## config.mk

```make
export PLATFORM = ihp-sg13g2
export DESIGN_NAME = serial_addsub
export DESIGN_NICKNAME = d
export VERILOG_FILES = /design/src/rtl/serial_addsub.sv
export SDC_FILE = /design/constraint.sdc
export NUM_CORES = 1
export LEC_CHECK = 0
export ABC_CLOCK_PERIOD_IN_PS = 1200
export CORE_AREA = 18 18 84 87
export DETAILED_ROUTE_END_ITERATION = 7
export DIE_AREA = 0 0 102 105
export DONT_BUFFER_PORTS = 1
export HOLD_SLACK_MARGIN = 0.15
export PLACE_DENSITY_LB_ADDON = 0.1
export SLEW_MARGIN = 10
export SYNTH_ARGS = -nofsm -noshare
export SYNTH_HDL_FRONTEND = slang
export SYNTH_SLANG_ARGS = --single-unit
```

## constraint.sdc

```tcl
create_clock -name clk -period 1.2 [get_ports clk]
set_input_delay 0.18 -clock clk [delete_from_list [all_inputs] [get_ports clk]]
set_output_delay 0.18 -clock clk [all_outputs]
set_load 0.03 [all_outputs]
```

## src/rtl/serial_addsub.sv

```systemverilog
// serial_addsub: bit-serial adder/subtractor.
// Uses a single full-adder stage built from NAND half adders.
// Operands are shifted through LSB first, one bit per clock.
//
// state | meaning
// ------+---------------------------------------------
// IDLE  | waiting for start; captures operands on start
// RUN   | processing one bit per clock, LSB first
// DONE  | one-cycle done pulse, then back to IDLE
module serial_addsub #(
    parameter int WIDTH = 4
) (
    input  logic             clk,
    input  logic             rst_n,
    input  logic             start,
    input  logic             sub,
    input  logic [WIDTH-1:0] a,
    input  logic [WIDTH-1:0] b,
    output logic             busy,
    output logic             done,
    output logic [WIDTH-1:0] result,
    output logic             cout,
    output logic             ovf
);

    localparam int CNT_W = (WIDTH > 2) ? $clog2(WIDTH) : 1;

    typedef enum logic [1:0] {
        IDLE = 2'd0,
        RUN  = 2'd1,
        DONE = 2'd2
    } state_t;

    state_t state, state_next;

    logic [WIDTH-1:0] a_sh, b_sh, res_sh;
    logic             carry;
    logic [CNT_W-1:0] cnt;
    logic             last_bit;

    // full adder from two NAND half adders plus carry OR
    logic ha1_n, ha1_s, ha1_c;
    logic ha2_n, ha2_s, ha2_c;
    logic fa_s, fa_c;

    assign ha1_n = ~(a_sh[0] & b_sh[0]);
    assign ha1_s = ~(~(a_sh[0] & ha1_n) & ~(b_sh[0] & ha1_n));
    assign ha1_c = ~ha1_n;
    assign ha2_n = ~(ha1_s & carry);
    assign ha2_s = ~(~(ha1_s & ha2_n) & ~(carry & ha2_n));
    assign ha2_c = ~ha2_n;
    assign fa_s  = ha2_s;
    assign fa_c  = ha1_c | ha2_c;

    assign last_bit = (cnt == CNT_W'(WIDTH - 1));

    // state register
    always_ff @(posedge clk or negedge rst_n) begin
        if (!rst_n) state <= IDLE;
        else        state <= state_next;
    end

    // next-state decode
    always_comb begin
        state_next = state;
        case (state)
            IDLE:    if (start) state_next = RUN;
            RUN:     if (last_bit) state_next = DONE;
            DONE:    state_next = IDLE;
            default: state_next = IDLE;
        endcase
    end

    // status outputs decoded from state
    always_comb begin
        busy = (state == RUN);
        done = (state == DONE);
    end

    // operand capture, bit-serial datapath and result registers
    always_ff @(posedge clk or negedge rst_n) begin
        if (!rst_n) begin
            a_sh   <= '0;
            b_sh   <= '0;
            res_sh <= '0;
            carry  <= 1'b0;
            cnt    <= '0;
            result <= '0;
            cout   <= 1'b0;
            ovf    <= 1'b0;
        end else begin
            case (state)
                IDLE: begin
                    if (start) begin
                        a_sh  <= a;
                        // subtraction as a + ~b + 1: invert b, preload carry
                        b_sh  <= b ^ {WIDTH{sub}};
                        carry <= sub;
                        cnt   <= '0;
                    end
                end
                RUN: begin
                    res_sh <= {fa_s, res_sh[WIDTH-1:1]};
                    a_sh   <= {1'b0, a_sh[WIDTH-1:1]};
                    b_sh   <= {1'b0, b_sh[WIDTH-1:1]};
                    carry  <= fa_c;
                    cnt    <= cnt + 1'b1;
                    if (last_bit) begin
                        result <= {fa_s, res_sh[WIDTH-1:1]};
                        cout   <= fa_c;
                        // carry into MSB differs from carry out of MSB
                        ovf    <= fa_c ^ carry;
                    end
                end
                default: ;
            endcase
        end
    end

endmodule

```

After elaboration in Yosys (flattened, before gate mapping):

Cells that the tools add are included.

* $mul: 0
* divide/modulo/power cells: 0
* equal/unequal tests: 5
* reduce and logical (&&, ||, !) cells: 5
* shift operators: 0
* magnitude comparators: 0
* bitwise operators: 19
* add/subtract/negate cells: 1
* muxes and demuxes: 11

Operators with widths (number)
* one-hot mux 4 bit (2 select lines): 2
* AND 1 bit: 8
* 2-to-1 mux 4 bit: 2
* inverter 1 bit: 8
* one-hot mux 2 bit (2 select lines): 2
* 2-to-1 mux 2 bit: 3
* AND reduction 2 bit: 3
* == test 2 bit (second input constant): 2
* XOR 4 bit: 1
* adder 2 x 1 -> 2 bit (second input constant): 1
* == test 2 x 1 -> 1 bit (second input constant): 1
* zero test 2 bit: 1
* inequality test 2 x 1 -> 1 bit (second input constant): 1
* inequality test 2 bit (second input constant): 1
* one-hot mux 1 bit (2 select lines): 1
* nonzero test 2 bit: 1
* 2-to-1 mux 1 bit: 1
* OR 1 bit: 1
* XOR 1 bit: 1

* bits of input ports: 12
* output and inout port bits: 8
* latch bits: 0
* register bits after elaboration: 23
* ROM bits: 0
* bits in writable memories: 0
* memories: 0
* word-level logic and storage cells: 50

Logic depth before layout (Yosys ltp):

Gate-level depths: netlist of the first run.

* word-level depth: 12
* mapped depth: 4
* gate-level depth less buffers: 3

Worst setup path before layout of the first run:

OpenSTA, ideal clock, no wires.

* path type: reg2reg
* from: register state[0]
* to: register cout
* arrival: 0.864 ns
* data required time: 1.078 ns
* setup slack: 0.214 ns
* period minus slack after synthesis: 0.986 ns
* path buffers: 1
* cell stages (with the launch flop): 5
* library setup time: 0.122 ns
* cell sequence: dfrbpq_1 > nor2b_2 > and3_1 > buf_8 > mux2_1

* cells in the longest elaborated chain, start to end: 2

RTL lines
* from (decl): line 34 `state_t state, state_next;`
* from (signal assigned): line 60 `else state <= state_next;`
* == test 2 x 1 -> 1 bit
* via busy: line 19 `output logic busy,`
* AND reduction 2 bit (no source line)
* to (signal assigned): line 89 `cout <= 1'b0;`
* to (signal assigned): line 110 `cout <= fa_c;`
* to (decl): line 22 `output logic cout,`

The timed path passes the listed nets, and every way through them passes these cells.
A chain may end at the register's enable or synchronous reset.

Worst setup path after layout of the first run:

* from: register state[0]
* to: output done

* cells in the longest elaborated chain, start to end: 1

RTL lines
* == test 2 bit: line 77 `done = (state == DONE);`
* to (decl): line 20 `output logic done,`

No other way between the ends.

==> results of run 1 <==
[stage by stage]
| step | area [um2] | util [%] | cells | hold WS [ps] | power (mW) |
|---|---|---|---|---|---|
| floorplan | 1850 | - | 89 | 271 | 2.21 |
| global placement | 1830 | 40.9 | 89 | 282 | 2.32 |
| detailed placement | 1830 | 40.9 | 89 | 285 | 2.32 |
| CTS | 1980 | 44.3 | 102 | 165 | 2.59 |
| global route | 2010 | 45.0 | 106 | 155 | 2.71 |
| finish | 2010 | 45.0 | 106 | 174 | 2.57 |
[cells in the final DEF, fill, tap and decap left out, drive strengths merged]
cell / count
nand3: 1
a21oi: 2
a221oi: 1
nor3: 3
nand2b: 1
buf: 13
xor2: 3
nor2: 2
a22oi: 6
dfrbpq: 22
o21ai: 15
nand3b: 1
mux2: 10
and2: 1
dlygate4sd3: 6
a21o: 3
nor2b: 5
xnor2: 3
and3: 1
or2: 2
inv: 5
[worst register-to-register path: cells and delay by family (launching register included)]
family                 cells  stage delay (ps)
buffers and inverters      1              250
and+or+nand+nor            1              140
DFF                        1              250
muxes                      1              220
[power groups by stage]
stage | Clock, mW | Combinational [mW] | Sequential [mW]
3_3_place_gp | 0 | 0.601 | 1.72
2_1_floorplan | 0 | 0.556 | 1.65
3_5_place_dp | 0 | 0.606 | 1.72
4_1_cts | 0.258 | 0.630 | 1.70
5_1_grt | 0.283 | 0.700 | 1.73
6_report | 0.246 | 0.629 | 1.69
[registers in the layout, indices dropped and copies added (netlist names)]
signal,flops
b_sh,4
ovf,1
state,2
cout,1
res_sh,3
carry,1
a_sh,4
cnt,2
result,4
[what timing repair did]
action / in CTS / in global routing
endpoints found under the hold margin: 27 / 0
setup buffers: 0 / 0
hold buffers: 6 / 0
[logic make-up after synthesis]
logic type / count (synthesis)
compound gates: 27
simple gates: 17
flops: 22
buf+inv: 7
xor+xnor: 6
mux: 10
[worst max path at each step]
| stage | slack [ps] | depth (start not counted) | startpoint | to |
|---|---|---|---|---|
| 6_report | 140 | 2 | state[0]$_DFFE_PN0P_ | done |
| 5_1_grt | 30 | 2 | state[0]$_DFFE_PN0P_ | done |
| 4_1_cts | 110 | 2 | state[0]$_DFFE_PN0P_ | done |
| 3_5_place_dp | 250 | 3 | state[0]$_DFFE_PN0P_ | res_sh[1]$_DFFE_PN0P_ |
| 3_3_place_gp | 270 | 3 | state[0]$_DFFE_PN0P_ | res_sh[2]$_DFFE_PN0P_ |
| 2_1_floorplan | 210 | 4 | state[0]$_DFFE_PN0P_ | cout$_DFFE_PN0P_ |
[per-layer routing]
metal	GRT usage, %	vias up
Metal2	10.2	314
Metal4	0	0
Metal3	6.81	0
Metal1	-	371
Metal5	0	-
[final cells by class]
type / instances / area [um2]
sequential: 22 / 1080
fill: 277 / 2460
inverter: 3 / 16.3
multi-input combinational: 60 / 706
clock buffer: 5 / 45.4
clock inverter: 2 / 10.9
timing repair buffer: 14 / 156
==> impl_metrics.yaml, run 1 <==
routing:
  wire_per_inst_um: 28.4
  dr_wl_metal3_mm: 1.47
  avgViaCountPerCell: 6.46
  vias: 685
  drtPass1Iterations: 4
  wl_metal2_mm: 1.53
  routed_wl_mm: 3.01
  drcViolationCount: 0
  drt-initial-drc-count: 34
  wl_metal4_um: 0
  highest_layer: "Metal3"
  drt.antenna.violating_nets: 0
clock_network:
  numClockSinks: 22
  cts_tree: "done"
  clock_latency_ps: 200
  cts-resized-gates: 0
  cts_buffers: 5
  clkTransAtPathRegs_ps: 70
  cts-root-buf: "buf_2"
  ctsHtreeMaxLevel: 2
  cts_buffer_depth: 2
placement:
  hpwl_mm: 2.02
  pre_cts_ws_ps: 246
  place.gp.congestion: 0.492
  portBuffers: 0
sta:
  fin_crit_ps: 1060
  worst_pin_slew_ps: 291
  fin_setup_tns_ps: 0
  clock-skew-final_ps: 7.96
  relSlewSlack_pct: 88.4
  setup_viol: 0
  timing.fmax_mhz: 943
  maxSlewViolCount: 0
  hold_violations: 0
  period_share_pct: 88.3
  drv_fanout: 0
  rsz0062_at_grt: "no"
  setup_ws_ps: 140
pwr:
  vdd_ir_drop_max_v: 0.00518
  clock_power_share_pct: 9.6
  power.internal_mw: 1.87
  combPwrFrac_pct: 24.5
  power_density_nw_per_um2: 1280
  p_leak_nw: 162
  switchingPower_uw: 695
  pwr-share-seq_pct: 65.9
  switching_share_pct: 27.1
synthesis:
  seq_area_frac_synth_pct: 58.3
  ys.warnings.count: 1
  synth_top_cells_by_count: "22 x dfrbpq_1, 15 x o21ai_1, 10 x mux2_1"
  syn_nets: 101
  synthMuxAreaShare_pct: 9.81
  synth_cell_types: 24
  netlist_area_um2: 1850
  synthFlopType: "dfrbpq_1"
  synth_top_area_share_pct: 58.3
  ys_seq_elements: 22
  synth_area_leaders: "dfrbpq_1 58%, mux2_1 9.8%, o21ai_1 7.4%"
  synthCells: 89
  yosysMostFrequentCell: "dfrbpq_1"
  syn_avg_cell_area_um2: 20.8
  synth_compound_area_share_pct: 14.7
  synthSimpleGateAreaFrac_pct: 8.93
  yosys.area.top_type: "dfrbpq_1"
  synth_xor_area_share_pct: 4.71
  synth_comb_area_leader: "compound AO/OA/AOI/OAI gates"
cells_and_area:
  nets: 118
  diodes: 0
  drive_gt1_share_pct: 6.60
  area_growth_pct: 8.83
worst_setup_path:
  worstPathRequired_ps: 1020
  ff2ff_setup_slack_ps: 230
  critPathTopFamily: "simple AND/OR/NAND/NOR gates"
  path_buf_inv: 1
  crit_type: "reg -> out"
  r2r_start: "state[0]$_DFFE_PN0P_"
  path_cells: "buf_1, nor2b_1"
  cp_max_fo: 8
  critPathSlowestCell: "nor2b_1"
  setup.worst_path.end_class: "output port"
  cpPeakStageDelay_ps: 270
  r2r_cells: 3
  startpoint_type: "flip-flop"
  timing.rr.end: "res_sh[2]$_DFFE_PN0P_"
  crit_arrival_ps: 880
grt:
  antenna_found_initial: 0
  grt_pass1_vias: 689
  grt_use_total_pct: 4.13
  overflow: 0
  grt_pass1_wl_mm: 4.59
  grt_max_degree: 23
floorplan:
  row_count: 18
  core-area_um2: 4470
  dieWidth_um: 102
  nWellTaps: 0
  die_h_um: 105
  dieArea_um2: 10700
  initial_core_util_pct: 41.3
  pin_count: 20
worst_hold_path:
  hp-class: "in -> reg"
  hp-start: "b[0]"
  holdPathEnd: "b_sh[0]$_DFFE_PN0P_"
  whs_path_depth: 3
outcome:
  status: "finished clean"
run:
  drv_cap: 0
Power figures use the tool's default switching activity.
==> run 2: changes to the inputs <==
PLACE_DENSITY = 0.71   (was not set)
PLACE_DENSITY_LB_ADDON = not set   (was 0.1)
==> impl_metrics.yaml, run 2 (synthesis results as in run 1) <==
clock_network:
  cts-resized-gates: 0
  cts-root-buf: "buf_2"
  cts_tree: "done"
  cts_hold_buf: 6
  cts_setup_buffers: 0
  cts_buffer_depth: 2
  clkTransAtPathRegs_ps: 70
  cts_buffers: 5
  ctsHtreeMaxLevel: 2
  clock_latency_ps: 200
  numClockSinks: 22
sta:
  setup_viol: 0
  worst_pin_slew_ps: 297
  clock-skew-final_ps: 11.1
  drv_fanout: 0
  fin_crit_ps: 1100
  rsz0062_at_grt: "no"
  relSlewSlack_pct: 88.2
  period_share_pct: 91.3
  timing.fmax_mhz: 913
  fin_setup_tns_ps: 0
  hold_violations: 0
  maxSlewViolCount: 0
floorplan:
  row_count: 18
  pin_count: 20
  dieWidth_um: 102
  die_h_um: 105
  core-area_um2: 4470
  initial_core_util_pct: 41.3
  nWellTaps: 0
  dieArea_um2: 10700
routing:
  avgViaCountPerCell: 6.41
  wl_metal2_mm: 1.37
  drtPass1Iterations: 4
  drt.antenna.violating_nets: 0
  wire_per_inst_um: 26.7
  dr_wl_metal3_mm: 1.45
  drcViolationCount: 0
  vias: 686
  drt-initial-drc-count: 47
  wl_metal4_um: 30
  routed_wl_mm: 2.85
cells_and_area:
  layout_commonest_cell: "dfrbpq_1"
  nets: 119
  diodes: 0
  postLayoutCellArea_um2: 2020
  drive_gt1_share_pct: 6.54
  multi_input_area_um2: 706
  fillers: 269
  register_area_um2: 1080
  top_regs: "a_sh x4, b_sh x4, result x4"
  final-instance-count-excl-fill: 107
  final_cell_mix: "22 x dfrbpq_1, 15 x o21ai_1, 10 x mux2_1, 9 x buf_1"
  area_growth_pct: 9.22
grt:
  grt_use_total_pct: 4.02
  grt_pass1_wl_mm: 4.53
  overflow: 0
  grt_max_degree: 23
  antenna_found_initial: 0
  grt_pass1_vias: 721
pwr:
  finalPower_mw: 2.56
  combPwrFrac_pct: 24.7
  power.internal_mw: 1.88
  power_density_nw_per_um2: 1270
  clock_power_share_pct: 9.2
  switchingPower_uw: 687
  vdd_ir_drop_max_v: 0.00788
  p_leak_nw: 162
  switching_share_pct: 26.8
  pwr-share-seq_pct: 66.0
worst_setup_path:
  r2r_start: "state[0]$_DFFE_PN0P_"
  cp_max_fo: 8
  crit_arrival_ps: 920
  startpoint_type: "flip-flop"
  r2r_cells: 3
  ff2ff_setup_slack_ps: 220
  timing.rr.end: "result[3]$_DFFE_PN0P_"
  worstPathRequired_ps: 1020
  crit_type: "reg -> out"
  setup.worst_path.end_class: "output port"
worst_hold_path:
  hp-start: "start"
  holdPathEnd: "a_sh[3]$_DFFE_PN0P_"
  hp-class: "in -> reg"
  whs_path_depth: 3
placement:
  hpwl_mm: 2.01
  dpl_cell_area_um2: 1840
  portBuffers: 0
  place_inst: 90
  place.gp.congestion: 0.526
run:
  drv_cap: 0
outcome:
  status: "finished clean"
run 2: worst max-delay path, stage by stage, from the launching register on:
cell,delay (ps)
dfrbpq_1,230
buf_1,170
nor2b_1,320
run 2: cell type report:
| class | instances | share of cell area [%] |
|---|---|---|
| clock buffers | 5 | 2.25 |
| clock inverters | 2 | 0.539 |
| inverters | 3 | 0.809 |
| multi-input cells | 60 | 35.0 |
| flip-flops and latches | 22 | 53.4 |
| repair buffers | 15 | 8.09 |
run 2: per-layer routing:
layer | share of wire [%] | global-route usage (%)
Metal4 | 1.1 | 0
Metal3 | 51 | 6.71
Metal5 | 0 | 0
Metal2 | 48 | 9.82
run 2: how the worst max path moves through the flow:
stage                                    start  cells past startpoint                     to  slack [ps]
after floorplan           state[0]$_DFFE_PN0P_                      4       cout$_DFFE_PN0P_         210
after global placement    state[0]$_DFFE_PN0P_                      3  res_sh[1]$_DFFE_PN0P_         270
after detailed placement  state[0]$_DFFE_PN0P_                      3  res_sh[2]$_DFFE_PN0P_         230
after CTS                 state[1]$_DFFE_PN0P_                      2                   done          80
after global routing      state[1]$_DFFE_PN0P_                      2                   done           5
final                     state[1]$_DFFE_PN0P_                      2                   done         100
run 2: metrics by stage:
step / hold WS, ps / utilization [%] / setup WS (ps)
floorplan: 271 / - / 214
global placement: 282 / 41.0 / 270
detailed placement: 285 / 41.0 / 232
CTS: 157 / 44.5 / 77.9
global route: 151 / 45.1 / 4.58
finish: 163 / 45.1 / 104
run 2: power groups by stage:
stage	Combinational, mW	Sequential [mW]	Clock [mW]
2_1_floorplan	0.556	1.65	0
3_3_place_gp	0.595	1.70	0
3_5_place_dp	0.607	1.72	0
4_1_cts	0.633	1.70	0.244
5_1_grt	0.705	1.73	0.274
6_report	0.634	1.69	0.237
==> run 3: changes to the inputs <==
CORE_AREA = 18 18 81 84   (was 18 18 84 87)
DIE_AREA = 0 0 99 102   (was 0 0 102 105)
PLACE_DENSITY = 0.76   (was 0.71)
RECOVER_POWER = 50   (was not set)
==> impl_metrics.yaml, run 3 (synthesis results as in run 1) <==
sta:
  drv_fanout: 0
  hold_violations: 0
  maxSlewViolCount: 0
  period_share_pct: 85.6
  fin_crit_ps: 1030
  clock-skew-final_ps: 6.17
  worst_pin_slew_ps: 343
  rsz0062_at_grt: "no"
  timing.fmax_mhz: 974
  relSlewSlack_pct: 86.3
  setup_viol: 0
  fin_setup_tns_ps: 0
worst_setup_path:
  r2r_cells: 3
  crit_type: "reg -> out"
  startpoint_type: "flip-flop"
  timing.rr.end: "a_sh[3]$_DFFE_PN0P_"
  worstPathRequired_ps: 1020
  crit_arrival_ps: 850
  cp_max_fo: 8
  setup.worst_path.end_class: "output port"
  r2r_start: "state[0]$_DFFE_PN0P_"
  ff2ff_setup_slack_ps: 240
  cp-startpoint: "state[0]$_DFFE_PN0P_"
routing:
  wire_per_inst_um: 25.4
  avgViaCountPerCell: 6.33
  vias: 671
  drt-initial-drc-count: 33
  drtPass1Iterations: 4
  drt.antenna.violating_nets: 0
  routed_wl_mm: 2.69
  drcViolationCount: 0
cells_and_area:
  nets: 118
  diodes: 0
  drive_gt1_share_pct: 4.72
  area_growth_pct: 8.44
  final-instance-count-excl-fill: 106
  final_cell_mix: "22 x dfrbpq_1, 15 x o21ai_1, 10 x mux2_1, 8 x buf_1"
  top_regs: "a_sh x4, b_sh x4, result x4"
  layout_commonest_cell: "dfrbpq_1"
pwr:
  pwr-share-seq_pct: 66.3
  power_density_nw_per_um2: 1270
  power.internal_mw: 1.87
  clock_power_share_pct: 9.1
  switchingPower_uw: 675
  switching_share_pct: 26.5
  combPwrFrac_pct: 24.5
  p_leak_nw: 137
  vdd_ir_drop_max_v: 0.00424
clock_network:
  cts_buffers: 5
  numClockSinks: 22
  clkTransAtPathRegs_ps: 60
  cts-resized-gates: 0
  cts_buffer_depth: 2
  clock_latency_ps: 200
  cts_tree: "done"
  cts-root-buf: "buf_2"
  ctsHtreeMaxLevel: 2
grt:
  overflow: 0
  grt_use_total_pct: 4.08
  grt_max_degree: 23
  antenna_found_initial: 0
  grt_pass1_wl_mm: 4.39
  grt_pass1_vias: 693
placement:
  place.gp.congestion: 0.532
  hpwl_mm: 2.01
  place_inst: 90
  portBuffers: 0
floorplan:
  nWellTaps: 0
  pin_count: 20
  dieWidth_um: 99
  die_h_um: 102
  initial_core_util_pct: 46.1
  core-area_um2: 4010
  row_count: 17
  dieArea_um2: 10100
worst_hold_path:
  whs_path_depth: 3
  hp-start: "b[3]"
  hp-class: "in -> reg"
  holdPathEnd: "b_sh[3]$_DFFE_PN0P_"
run:
  drv_cap: 0
outcome:
  status: "finished clean"
==> run 3: cell types whose count changed in the layout (fill, tap and decap cells not counted), sizes merged <==
cell,change
buf,-1
==> run 3: through the flow <==
| step | util, % | setup WS [ps] | total power, mW | hold WS, ps | instance area (um2) |
|---|---|---|---|---|---|
| finish | 50.0 | 173 | 2.54 | 172 | 2000 |
| global route | 50.0 | 102 | 2.70 | 157 | 2000 |
| CTS | 49.6 | 151 | 2.57 | 169 | 1990 |
| detailed placement | 45.8 | 274 | 2.32 | 286 | 1840 |
| global placement | 45.8 | 292 | 2.30 | 283 | 1840 |
| floorplan | - | 214 | 2.21 | 271 | 1850 |
==> run 3: metal layers <==
metal   track usage, %  wire length [um]
Metal5               0                 0
Metal4               0                39
Metal3            6.95              1350
Metal2            9.59              1300
==> run 3: worst max-delay path: stages, from the launching register on <==
cell and delay [ps]:
dfrbpq_1 220, buf_1 150, nor2b_1 280
==> run 3: worst max-delay path by stage <==
stage	to	slack (ps)	depth (start not counted)
final	done	170	2
after global routing	done	100	2
after CTS	done	150	2
after detailed placement	res_sh[1]$_DFFE_PN0P_	270	3
after global placement	result[2]$_DFFE_PN0P_	290	3
after floorplan	cout$_DFFE_PN0P_	210	4
==> run 3: cell type report <==
type / instances / area, um2
timing repair buffer: 14 / 156
clock buffer: 5 / 45.4
fill: 218 / 2000
sequential: 22 / 1080
inverter: 3 / 16.3
clock inverter: 2 / 10.9
multi-input combinational: 60 / 699
==> run 3: timing repair <==
item | in CTS | in global routing
hold buffers | 6 | 0
hold endpoints to repair | 27 | 0
endpoints found under the setup margin | 0 | 0
setup buffers | 0 | 0
==> run 3: power by group through the flow <==
stage          clock network, mW  registers [mW]  logic (mW)
3_3_place_gp                   0            1.71       0.589
5_1_grt                    0.272            1.72       0.701
3_5_place_dp                   0            1.72       0.604
6_report                   0.233            1.69       0.624
4_1_cts                    0.240            1.70       0.629
2_1_floorplan                  0            1.65       0.556
